### config.mk
export PLATFORM = ihp-sg13g2
export DESIGN_NAME = mem_port_arbiter
export DESIGN_NICKNAME = d
export VERILOG_FILES = /design/src/rtl/mem_port_arbiter.sv
export SDC_FILE = /design/constraint.sdc
export NUM_CORES = 1
export LEC_CHECK = 0
export ABC_AREA = 1
export BUFFER_PORTS_ARGS = -buffer_cell sg13g2_buf_1
export CORE_ASPECT_RATIO = 0.6
export CORE_MARGIN = 18
export CORE_UTILIZATION = 49
export CTS_BUF_LIST = sg13g2_buf_8 sg13g2_buf_16
export DETAILED_ROUTE_END_ITERATION = 8
export GPL_ROUTABILITY_DRIVEN = 0
export PLACE_DENSITY = 0.9
export SYNTH_ARGS = -nofsm -noshare
export SYNTH_HDL_FRONTEND = slang
export SYNTH_SLANG_ARGS = --single-unit
### constraint.sdc
create_clock -name ClkIn -period 1.4 [get_ports ClkIn]
set_input_delay 0.07 -clock ClkIn [delete_from_list [all_inputs] [get_ports ClkIn]]
set_output_delay 0.07 -clock ClkIn [all_outputs]
set_load 0.1 [all_outputs]
### src/rtl/mem_port_arbiter.sv
// Two-requester arbiter for the unified single-port memory. The IF and D requesters
// share one fixed-latency memory. D normally has priority. IF is forced through after
// STARVE_MAX consecutive losses. Each access runs IDLE -> ISSUE -> WAIT -> RESP,
// and every output is driven from a register.
module mem_port_arbiter #(
  parameter int unsigned AW         = 32,
  parameter int unsigned DW         = 32,
  parameter int unsigned WAIT_CYC   = 1,
  parameter int unsigned STARVE_MAX = 3
) (
  input  logic          ClkIn,
  input  logic          Rst,
  input  logic          if_req,
  input  logic [AW-1:0] if_addr,
  output logic          if_ack,
  output logic [DW-1:0] if_rdata,
  input  logic          d_req,
  input  logic          d_we,
  input  logic [AW-1:0] d_addr,
  input  logic [DW-1:0] d_wdata,
  output logic          d_ack,
  output logic [DW-1:0] d_rdata,
  output logic          mem_en,
  output logic          mem_we,
  output logic [AW-1:0] mem_addr,
  output logic [DW-1:0] mem_wdata,
  input  logic [DW-1:0] mem_rdata,
  output logic          busy
);

  // With STARVE_MAX == 0 the counter never moves, but it keeps one bit so it is never zero-width.
  localparam int unsigned SW = (STARVE_MAX > 0) ? $clog2(STARVE_MAX + 1) : 1;

  typedef enum logic [1:0] {StIdle, StIssue, StWait, StResp} state_t;

  state_t        state_q;
  logic          src_if_q;   // granted source: 1 = IF, 0 = D
  logic          store_q;    // granted access is a D store
  logic [3:0]    wait_q;
  logic [SW-1:0] starve_q;
  logic          grant_if;

  // IF wins on its own, or when it has lost to D too many times in a row.
  always_comb begin
    grant_if = 1'b0;
    if (if_req) begin
      grant_if = !d_req || ((STARVE_MAX != 0) && (starve_q == SW'(STARVE_MAX)));
    end
  end

  // Access sequencer. mem_addr and mem_wdata are the latched request and hold their value while idle.
  always_ff @(posedge ClkIn or negedge Rst) begin
    if (!Rst) begin
      state_q   <= StIdle;
      src_if_q  <= 1'b0;
      store_q   <= 1'b0;
      wait_q    <= '0;
      starve_q  <= '0;
      if_ack    <= 1'b0;
      d_ack     <= 1'b0;
      if_rdata  <= '0;
      d_rdata   <= '0;
      mem_en    <= 1'b0;
      mem_we    <= 1'b0;
      mem_addr  <= '0;
      mem_wdata <= '0;
      busy      <= 1'b0;
    end else begin
      if_ack <= 1'b0;
      d_ack  <= 1'b0;
      mem_en <= 1'b0;
      mem_we <= 1'b0;
      unique case (state_q)
        StIdle: begin
          if (if_req || d_req) begin
            src_if_q <= grant_if;
            store_q  <= !grant_if && d_we;
            // The strobe is loaded here so that it is high for exactly the ISSUE cycle.
            mem_en   <= 1'b1;
            mem_we   <= !grant_if && d_we;
            if (grant_if) begin
              mem_addr <= if_addr;
              starve_q <= '0;
            end else begin
              mem_addr  <= d_addr;
              mem_wdata <= d_wdata;
              if (if_req && (starve_q != SW'(STARVE_MAX))) begin
                starve_q <= starve_q + SW'(1);
              end
            end
            busy    <= 1'b1;
            state_q <= StIssue;
          end
        end
        StIssue: begin
          wait_q  <= 4'(WAIT_CYC - 1);
          state_q <= StWait;
        end
        StWait: begin
          if (wait_q == 4'd0) begin
            if (src_if_q) begin
              if_rdata <= mem_rdata;
              if_ack   <= 1'b1;
            end else begin
              if (!store_q) begin
                d_rdata <= mem_rdata;
              end
              d_ack <= 1'b1;
            end
            state_q <= StResp;
          end else begin
            wait_q <= wait_q - 4'd1;
          end
        end
        StResp: begin
          busy    <= 1'b0;
          state_q <= StIdle;
        end
        default: state_q <= StIdle;
      endcase
    end
  end

endmodule
## Word-level counts from Yosys, hierarchy flattened

Cells that the tools add are included.

- Logic and storage cells: 67
- Output and inout bits: 133
- Bits in registers: 143

- Bitwise logic cells: 3
- Reductions and logical operators: 19
- Multiplexer cells: 21
- Add/subtract/negate cells: 2
- Equal/unequal tests: 8

Operator list:

| kind | number |
|---|---|
| 2-to-1 mux 32 bit | 1 |
| 2-to-1 mux 1 bit | 12 |
| AND reduction 3 bit | 3 |
| 2-to-1 mux 2 bit | 4 |
| != test 2 bit (second input constant) | 4 |
| one-hot mux 2 bit (4 select lines) | 1 |
| one-hot mux 4 bit (2 select lines) | 1 |
| AND reduction 2 bit | 4 |
| equality test 2 bit (second input constant) | 3 |
| nonzero test 2 bit | 3 |
| logical NOT 4 bit | 1 |
| 2-to-1 mux 4 bit | 1 |
| AND reduction 4 bit | 1 |
| subtractor 4 x 1 -> 4 bit (second input constant) | 1 |
| NOT 1 bit | 3 |
| adder 2 x 1 -> 2 bit (second input constant) | 1 |
| equality test 2 x 1 -> 1 bit (second input constant) | 1 |
| logical AND 1 bit | 2 |
| logical NOT 1 bit | 2 |
| logical NOT 2 bit | 1 |
| logical OR 1 bit | 2 |
| one-hot mux 1 bit (2 select lines) | 1 |

## Depth between registers and ports, before layout

Gate-level depths: netlist of run 1.

- Depth in word-level cells: 7
- Depth in mapped cells: 9
- Depth with buffers taken out: 7

## Least setup slack after synthesis of run 1

No wires, ideal clock.

- Path kind: reg2reg
- Start: reg wait_q[1]
- End: reg d_rdata[10]
- Path slack: 404 ps
- Arrival: 878 ps
- Data required time: 1281 ps
- Stages on the path, launching flop included: 8
- Cells stage by stage: dfrbpq_1 -> nor2_2 -> nand3_1 -> buf_4 -> nor3_2 -> buf_8 -> nand3_1 -> nand2_1

- Word-level cells in the longest chain between the ends: 2

Ends and longest elaborated chain:

| item | line | source |
|---|---|---|
| start, declared | 39 | `logic [3:0] wait_q;` |
| start signal, assigned | 96 | `wait_q <= 4'(WAIT_CYC - 1);` |
| start signal, assigned | 112 | `wait_q <= wait_q - 4'd1;` |
| logical NOT 4 bit | 100 | `if (wait_q == 4'd0) begin` |
| AND reduction 4 bit (no line) | -- |  |
| end signal, assigned | 106 | `d_rdata <= mem_rdata;` |
| end, declared | 22 | `output logic [DW-1:0] d_rdata,` |

Every way passes these cells.
A chain may end at the register's enable or synchronous reset.

## Worst setup path in the final report of run 1

- Start: reg starve_q[0]
- End: reg mem_addr[8]

- Word-level cells in the longest chain between the ends: 4

Ends and longest elaborated chain:

| item | line | source |
|---|---|---|
| start, declared | 40 | `logic [SW-1:0] starve_q;` |
| start signal, assigned | 88 | `starve_q <= starve_q + SW'(1);` |
| equality test 2 bit | 47 | `grant_if = !d_req \|\| ((STARVE_MAX != 0) && (starve_q == SW'(STARVE_MAX)));` |
| logical OR 1 bit | 47 |  |
| 2-to-1 mux 1 bit | 46 | `if (if_req) begin` |
| 2-to-1 mux 32 bit | 81 | `if (grant_if) begin` |
| end signal, assigned | 82 | `mem_addr <= if_addr;` |
| end signal, assigned | 85 | `mem_addr <= d_addr;` |
| end, declared | 25 | `output logic [AW-1:0] mem_addr,` |

Every way passes these cells.

==> results of run 1 <==
## logic make-up after synthesis
group                  Yosys count  synth area share
buffers and inverters           86            0.0656
AND/OR/NAND/NOR                284             0.206
AO/OA/AOI/OAI                   45            0.0384
multiplexers                    32            0.0528
flip-flops                     143             0.637
## state kept, by name, indices dropped and copies added, names as in the netlist
name       flops
d_ack          1
mem_we         1
wait_q         4
mem_wdata     32
src_if_q       1
if_rdata      32
starve_q       2
state_q        2
d_rdata       32
if_ack         1
mem_addr      32
mem_en         1
store_q        1
busy           1
## stage by stage
stage	setup slack [ps]	utilization	hold WS [ps]	cells
6_report	-31.8	0.774	48.1	1103
5_1_grt	-110	0.774	65.9	1103
4_1_cts	16.1	0.771	16.3	1098
3_3_place_gp	200	0.601	230	904
2_1_floorplan	404	-	167	590
3_5_place_dp	89.2	0.601	239	904
## layout by cell type, fill, tap and decap left out, types with 3 or more instances in the layout
master / n
inv_1: 63
o21ai_1: 37
buf_1: 334
dlygate4sd3_1: 130
buf_8: 35
a21oi_1: 4
buf_16: 16
dfrbpq_1: 143
nor2_2: 4
nand2_1: 170
buf_4: 3
mux2_1: 32
a21o_1: 4
nand3_1: 99
buf_2: 18
## metal layers
metal,GRT usage,vias to the layer above
Metal1,-,3046
Metal2,0.340,3069
Metal3,0.183,427
Metal4,0.0263,4
Metal5,0,-
## worst max path at each step
stage                startpoint             to  depth (start not counted)
global placement    starve_q[0]  mem_wdata[14]                          5
floorplan             wait_q[1]    d_rdata[10]                          7
global route        starve_q[0]    mem_addr[8]                          6
finish              starve_q[0]    mem_addr[8]                          6
CTS                  state_q[1]    mem_addr[8]                          6
detailed placement  starve_q[0]  mem_wdata[21]                          5
## cell usage after synthesis (3+ instances only)
library cell	count	share of area
buf_4	16	0.021
a21o_1	4	0.0046
mux2_1	32	0.053
nand3_1	99	0.082
nor2_1	4	0.0026
buf_8	3	0.0064
nand2_1	171	0.11
nor3_1	3	0.0025
buf_1	8	0.0053
buf_2	11	0.0091
a21oi_1	4	0.0033
dfrbpq_1	143	0.64
inv_1	48	0.024
o21ai_1	37	0.031
## tightest hold or removal path, stage by stage
cell     delay (ps)
buf_1            70
inv_1            60
nor3_2           70
a21oi_1          70
nor2b_1          40
## timing repair
action                                  in CTS  in global routing
endpoints found under the hold margin      131                  0
hold buffers                               130                  0
gates resized for setup                      0                 12
setup buffers                                0                  5
endpoints found under the setup margin       0                 47
## power groups by stage
stage	clock [µW]	combinational [µW]	sequential, µW
after CTS	4880	9920	8880
after detailed placement	0	9680	8870
after global routing	5150	10600	9090
after floorplan	0	1970	14800
after global placement	0	9500	8830
final	4910	10200	8960
## layout make-up
cell class / count / area (µm²) / share of cell area
multi-input combinational: 361 / 3290 / 0.194
clock buffer: 49 / 1500 / 0.0888
inverter: 48 / 261 / 0.0154
timing repair buffer: 487 / 4800 / 0.283
sequential: 143 / 7010 / 0.413
clock inverter: 15 / 81.6 / 0.00482
==> reports/metrics.yaml, run 1 <==
outcome:
  status: "finished with violations"
  failed_checks: "fanout limit, setup timing"
worst_setup_path:
  critPathMaxFanout: 6
  crit_required_ps: 1640
  rr_worst_depth: 6
  r2r-end: "mem_addr[8]"
  setup.worst_path.start_class: "flip-flop"
  slowest_stage: "dlygate4sd3_1"
  crit_top_cell: "nand3_1"
  crit_buf_inv: 3
  r2r_setup_slack_ps: -30
  max_stage_delay_ps: 420
  cp-end-kind: "flip-flop"
  critical_path_class: "flip-flop to flip-flop"
  crit_family: "buffers and inverters"
  path_cells: "nand3_1, buf_2, buf_1, nand3_1, nand3_1, dlygate4sd3_1"
  critPathArrivalTime_ps: 1670
  worstReg2RegStart: "starve_q[0]"
clock_network:
  clkTransAtPathRegs_ps: 30
  clock-root-buffer: "buf_8"
  cts_buffer_depth: 3
  cts_tree: "built"
  clk_latency_ps: 370
  cts_made_buffers: 49
  cts_sinks: 143
  htree_levels: 5
hold_path:
  whs_endpoint: "starve_q[0]"
  hold_depth: 5
  hp-class: "input pin to flip-flop"
  hold_path.startpoint: "if_req"
final_layout:
  layout-drive-gt1-share: 0.0725
  final_area_um2: 16900
  diodes: 0
  syn_to_final_growth_pct: 54.0
  fin_nets: 1223
  fill_cells: 808
grt:
  grt_usage: 0.133
  antenna_found_initial: 0
  overflow: 0
  grt_pass1_vias: 6532
  grt_max_degree: 17
  grt_pass1_wl_um: 51900
route:
  wl_metal3_um: 13900
  viasPerCell: 5.93
  ant_nets: 0
  wl_per_cell_um: 32.3
  firstDrtPassIters: 5
  top_layer: "Metal5"
  wl_metal2_um: 17900
  routed_wl_um: 35700
  drc: 0
  vias: 6546
  dr_wl_metal4_um: 3770
  drt_iter0_markers: 511
sta:
  slew_headroom: 0.813
  drv_fanout: 1
  period_minus_slack_ps: 1430
  rsz0062_at_grt: "true"
  period_share: 1.02
  hold_viol: 0
  drv_slew: 0
  clock_skew_ps: 7.78
  tightestPinTransition_ps: 468
  max_freq_mhz: 698
  tns_ps: -31.8
  setup_viol: 1
  setup_ws_ps: -31.8
power:
  combPwrFrac: 0.423
  p_total_uw: 24000
  clkPwrFrac: 0.204
  p_int_uw: 13500
  ir_worst_vdd_v: 0.0215
  power.switching_uw: 10500
  p_leak_uw: 0.484
  swShare: 0.439
  powerDensity_nw_per_um2: 1420
  seqPwrFrac: 0.373
synth:
  syn_inst: 590
  yosys_warnings: 1
  ys.flop_type: "dfrbpq_1"
  syn_area_um2: 11000
  synth-seq-area-share: 0.637
  syn_nets: 723
  synth_seq_cells: 143
  synth_cell_types: 19
  syn_avg_cell_area_um2: 18.6
placement:
  numPortBuffers: 265
  dpl_cell_area_um2: 13200
  dp.final_hpwl_um: 22100
die:
  coreArea_um2: 21900
  dieHeight_um: 152
  num_rows: 30
  die_w_um: 229
  die_area_um2: 34900
  io_pins: 266
  initial_core_util: 0.503
  nWellTaps: 0
run:
  max_cap_viol_count: 0
(Power assumes the default switching activity.)
==> run 2, diff against run 1 <==
Settings changed: CORE_ASPECT_RATIO 0.6 to 0.8, CTS_CLUSTER_DIAMETER set to 30.
==> run 2 against run 1 <==
- the run ends with fanout limit unresolved
- die area fell by 0.82%
- hold slack lost 22 ps
- total power fell by 0.11%
- final cell count rose by 0.18%
- non-clock buffer count grew 1
- critical path depth up 2
- wire length rose by 0.53%
- clock skew grew 4.5 ps
- global-route usage up 0.70 points
- sequential cell count did not move
- first-iteration DRC count down 2.0%
- critical path type unchanged
- critical endpoint is now mem_addr[18]
==> reports/metrics.yaml, run 2 (synthesis gave the netlist of run 1 again) <==
sta:
  hold_viol: 0  # unchanged
  max_freq_mhz: 756  # +8.3%
  rsz0062_at_grt: "false"
  period_minus_slack_ps: 1320  # -109 ps
  setup_viol: 0  # -1
  tns_ps: 0  # +31.8 ps
  period_share: 0.945  # -0.0779
  clock_skew_ps: 12.3  # +4.55 ps
  tightestPinTransition_ps: 459  # -9.33 ps
  setup_ws_ps: 77.3  # +109 ps
  slew_headroom: 0.817  # +0.00372
  fin_hold_ws_ps: 25.7  # -22.4 ps
  drv_fanout: 1  # unchanged
  drv_slew: 0  # unchanged
die:
  die_w_um: 204  # -11%
  nWellTaps: 0  # unchanged
  coreArea_um2: 22100  # +0.99%
  initial_core_util: 0.498  # -0.00495
  io_pins: 266  # unchanged
  dieHeight_um: 170  # +12%
  die_area_um2: 34600  # -0.82%
  num_rows: 35  # +17%
placement:
  numPortBuffers: 265  # unchanged
  dp.final_hpwl_um: 21500  # -2.9%
  dp_slack_ps: 123  # +33.9 ps
  dp_cells: 909  # +0.55%
clock_network:
  clkTransAtPathRegs_ps: 30  # about the same
  cts_tree: "built"
  htree_levels: 5  # unchanged
  cts_buffer_depth: 3  # unchanged
  cts_made_buffers: 49  # unchanged
  clk_latency_ps: 370  # about the same
  clock-root-buffer: "buf_8"
  cts_sinks: 143  # unchanged
route:
  ant_nets: 0  # unchanged
  wl_per_cell_um: 32.4  # +0.35%
  drt_iter0_markers: 501  # -2.0%
  routed_wl_um: 35800  # +0.53%
  vias: 6612  # +1.0%
  viasPerCell: 5.98  # +0.83%
  drc: 0  # unchanged
  firstDrtPassIters: 4  # -1
grt:
  grt_usage: 0.140  # +0.00699
  grt_max_degree: 17  # unchanged
  overflow: 0  # unchanged
  grt_pass1_vias: 6651  # +1.8%
  grt_pass1_wl_um: 53000  # +2.1%
  antenna_found_initial: 1  # +1
outcome:
  status: "finished with violations"
  failed_checks: "fanout limit"
final_layout:
  final_common_cell: "buf_1"
  fin_nets: 1224  # +0.082%
  syn_to_final_growth_pct: 54.2  # about the same
  layout-drive-gt1-share: 0.0697  # -0.00278
  fill_cells: 831  # +2.8%
  final_cells: 1105  # +0.18%
  layout_common_cells: "335 x buf_1, 170 x nand2_1, 143 x dfrbpq_1"
worst_setup_path:
  slowest_stage: "dfrbpq_1"
  crit_top_cell: "buf_2"
  path_cells: "nor2_1, inv_1, nor2_1, buf_2, buf_2, buf_2, nand3_1, nand3_1"
  setup.worst_path.start_class: "flip-flop"
  crit_required_ps: 1630  # about the same
  max_stage_delay_ps: 210  # -210 ps
  critPathArrivalTime_ps: 1560  # -110 ps
  critPathMaxFanout: 8  # +2
  critical_path_class: "flip-flop to flip-flop"
  cp-end-kind: "flip-flop"
power:
  ir_worst_vdd_v: 0.0230  # +6.8%
  powerDensity_nw_per_um2: 1410  # -0.21%
  p_leak_uw: 0.494  # +1.9%
hold_path:
  hp-class: "input pin to flip-flop"
run:
  max_cap_viol_count: 0  # unchanged
==> run 2: timing repair <==
item | CTS | global route
setup endpoints to repair | 0 | 29
endpoints found under the hold margin | 131 | 0
resized for setup | 0 | 5
hold buffers | 130 | 0
setup buffers | 0 | 1
==> run 2: where the power goes <==
group,internal (µW),switching [µW],total [µW]
Clock,3420,1530,4950
Sequential,8180,741,8920
Combinational,1870,8260,10100
Total,13500,10500,24000
==> run 2: layer usage <==
metal | wire length, µm | share of wire | up-vias | global-route usage
Metal5 | 1 | 0.000028 | - | 0
Metal4 | 4620 | 0.13 | 2 | 0.0430
Metal3 | 12700 | 0.35 | 436 | 0.173
Metal2 | 18600 | 0.52 | 3114 | 0.377
Metal1 | - | - | 3060 | -
==> run 2: worst max-delay path, delay by kind of cell (launching register included) <==
family	cells	cell delay, ps
buf+inv	4	510
simple gates	4	480
flops	1	210
==> run 2: per-stage QoR <==
step / utilization / power [µW] / instance area, µm²
CTS: 0.766 / 23700 / 16900
finish: 0.768 / 24000 / 17000
floorplan: - / 16700 / 11000
detailed placement: 0.598 / 18500 / 13200
global placement: 0.598 / 18300 / 13200
global route: 0.768 / 24800 / 17000
==> run 2: worst paths after layout <==
path | start | to | slack [ps] | cells past startpoint
max in group asynchronous | Rst | d_rdata[25] | 850 | 4
setup reg to reg | state_q[1] | mem_addr[18] | 80 | 8
min in group asynchronous | Rst | state_q[1] | 130 | 1
hold reg to reg | d_rdata[6] | d_rdata[6] | 280 | 2
hold / removal | if_req | starve_q[1] | 30 | 5
setup / recovery | state_q[1] | mem_addr[18] | 80 | 8
==> run 2: area by class of cell <==
| type | instances | area, µm² | share of cell area |
|---|---|---|---|
| Sequential cell | 143 | 7010 | 0.413 |
| Timing Repair Buffer | 488 | 4830 | 0.285 |
| Multi-Input combinational cell | 361 | 3280 | 0.193 |
| Clock buffer | 49 | 1500 | 0.0887 |
| Inverter | 48 | 261 | 0.0154 |
| Clock inverter | 15 | 81.6 | 0.00481 |
| Antenna cell | 1 | 5.44 | 0.000321 |
==> run 3, diff against run 2 <==
Settings changed: PLACE_DENSITY 0.9 to 0.81.
==> run 3 against run 2 <==
- the flow still finishes with violations (fanout limit)
- die area unchanged
- total power down 0.15%
- register-to-register slack about the same
- wire length down 4.7%
- highest routed layer unchanged
==> reports/metrics.yaml, run 3 (synthesis gave the netlist of run 1 again) <==
die:
  initial_core_util: 0.498  # unchanged
  io_pins: 266  # unchanged
  die_area_um2: 34600  # unchanged
  die_w_um: 204  # unchanged
  coreArea_um2: 22100  # unchanged
  nWellTaps: 0  # unchanged
  dieHeight_um: 170  # unchanged
  num_rows: 35  # unchanged
worst_setup_path:
  cp-end-kind: "flip-flop"
  critical_path_class: "flip-flop to flip-flop"
  crit_buf_inv: 3  # -1
  crit_required_ps: 1630  # about the same
  crit_family: "simple AND/OR/NAND/NOR gates"
  critPathMaxFanout: 7  # -1
  setup.worst_path.start_class: "flip-flop"
  max_stage_delay_ps: 210  # about the same
  r2r_setup_slack_ps: 70  # about the same
  critPathArrivalTime_ps: 1560  # about the same
  slowest_stage: "dfrbpq_1"
  path_cells: "nor2_1, inv_1, nor2_1, buf_1, buf_1, nand3_1, nand3_1"
final_layout:
  diodes: 0  # -1
  fin_nets: 1222  # -0.16%
  syn_to_final_growth_pct: 54.4
  layout_common_cells: "334 x buf_1, 171 x nand2_1, 143 x dfrbpq_1"
  layout-drive-gt1-share: 0.0690  # -0.000781
  final_common_cell: "buf_1"
power:
  seqPwrFrac: 0.372  # about the same
  p_leak_uw: 0.494  # about the same
  powerDensity_nw_per_um2: 1410  # -0.28%
  ir_worst_vdd_v: 0.0239  # +4.0%
  swShare: 0.437  # -0.00146
  combPwrFrac: 0.423  # about the same
  p_int_uw: 13500  # +0.11%
  power.switching_uw: 10500  # -0.49%
  clkPwrFrac: 0.205  # about the same
run:
  max_cap_viol_count: 0  # unchanged
grt:
  grt_max_degree: 17  # unchanged
  overflow: 0  # unchanged
  antenna_found_initial: 0  # -1
  grt_pass1_vias: 6602  # -0.74%
  grt_usage: 0.132  # -0.00795
  grt_pass1_wl_um: 50400  # -4.8%
route:
  firstDrtPassIters: 5  # +1
  viasPerCell: 5.86  # -2.1%
  routed_wl_um: 34200  # -4.7%
  ant_nets: 0  # unchanged
  wl_per_cell_um: 31.0  # -4.5%
  vias: 6453  # -2.4%
  drc: 0  # unchanged
  drt_iter0_markers: 518  # +3.4%
clock_network:
  cts_made_buffers: 49  # unchanged
  clk_latency_ps: 370  # about the same
  clkTransAtPathRegs_ps: 30  # about the same
  cts_buffer_depth: 3  # unchanged
  htree_levels: 5  # unchanged
  cts_sinks: 143  # unchanged
  cts_tree: "built"
  clock-root-buffer: "buf_8"
sta:
  drv_fanout: 1  # unchanged
  hold_viol: 0  # unchanged
  setup_viol: 0  # unchanged
  setup_ws_ps: 70.1  # -7.22 ps
  period_minus_slack_ps: 1330  # +7.22 ps
  slew_headroom: 0.814  # -0.00284
  tightestPinTransition_ps: 466  # +7.11 ps
  clock_skew_ps: 7.27  # -5.06 ps
  max_freq_mhz: 752  # -0.54%
  rsz0062_at_grt: "false"
  drv_slew: 0  # unchanged
  period_share: 0.950  # +0.00516
  fin_hold_ws_ps: 62.0  # +36.4 ps
  tns_ps: 0  # unchanged
outcome:
  failed_checks: "fanout limit"
  status: "finished with violations"
placement:
  numPortBuffers: 265  # unchanged
  dp_slack_ps: 179  # +55.5 ps
  dp.final_hpwl_um: 21600  # +0.91%
hold_path:
  hp-class: "input pin to flip-flop"
-- run 3: final cells by class --
type                       count  area [µm²]
fill                         818        5110
timing repair buffer         486        4850
clock buffer                  49        1500
inverter                      48         261
multi-input combinational    361        3280
clock inverter                15        81.6
sequential                   143        7010
-- run 3: routing by layer --
layer   GRT usage  wire length (µm)  vias up
Metal5          0                 2        -
Metal4     0.0312              3830        2
Metal2      0.369             18600     3016
Metal1          -                 -     3049
Metal3      0.160             11700      386
-- run 3: power by group through the flow --
stage | registers (µW) | clock network (µW) | logic (µW)
detailed placement | 8860 | 0 | 9680
finish | 8910 | 4920 | 10100
global route | 9050 | 5140 | 10600
floorplan | 14800 | 0 | 1970
global placement | 8820 | 0 | 9550
CTS | 8840 | 4890 | 9940
-- run 3: timing repair --
item / in CTS / in global routing
resized for setup: 0 / 3
endpoints found under the hold margin: 131 / 0
hold buffers: 130 / 0
setup buffers: 0 / 3
setup endpoints to repair: 0 / 4
-- run 3: worst register-to-register path, stage delays in order, from the launching register on --
cell      delay [ps]
dfrbpq_1         210
nor2_1            90
inv_1             80
nor2_1           150
buf_1            210
buf_1            200
nand3_1          150
nand3_1          100
-- run 3: path summary, 6_finish.rpt --
check | from | to | cells after the start
max in group asynchronous | Rst | mem_addr[10] | 3
max reg2reg | state_q[1] | mem_addr[23] | 7
min | if_req | starve_q[0] | 5
min in group asynchronous | Rst | starve_q[1] | 1
min reg2reg | wait_q[3] | wait_q[3] | 2
max | state_q[1] | mem_addr[23] | 7
-- run 3: through the flow --
step                      total power, µW  std cells  utilization  area [µm²]
final                               24000       1102        0.769       17000
after global routing                24800       1102        0.769       17000
after CTS                           23700       1099        0.767       16900
after detailed placement            18500        905        0.599       13200
after global placement              18400        905        0.599       13200
after floorplan                     16700        590            -       11000
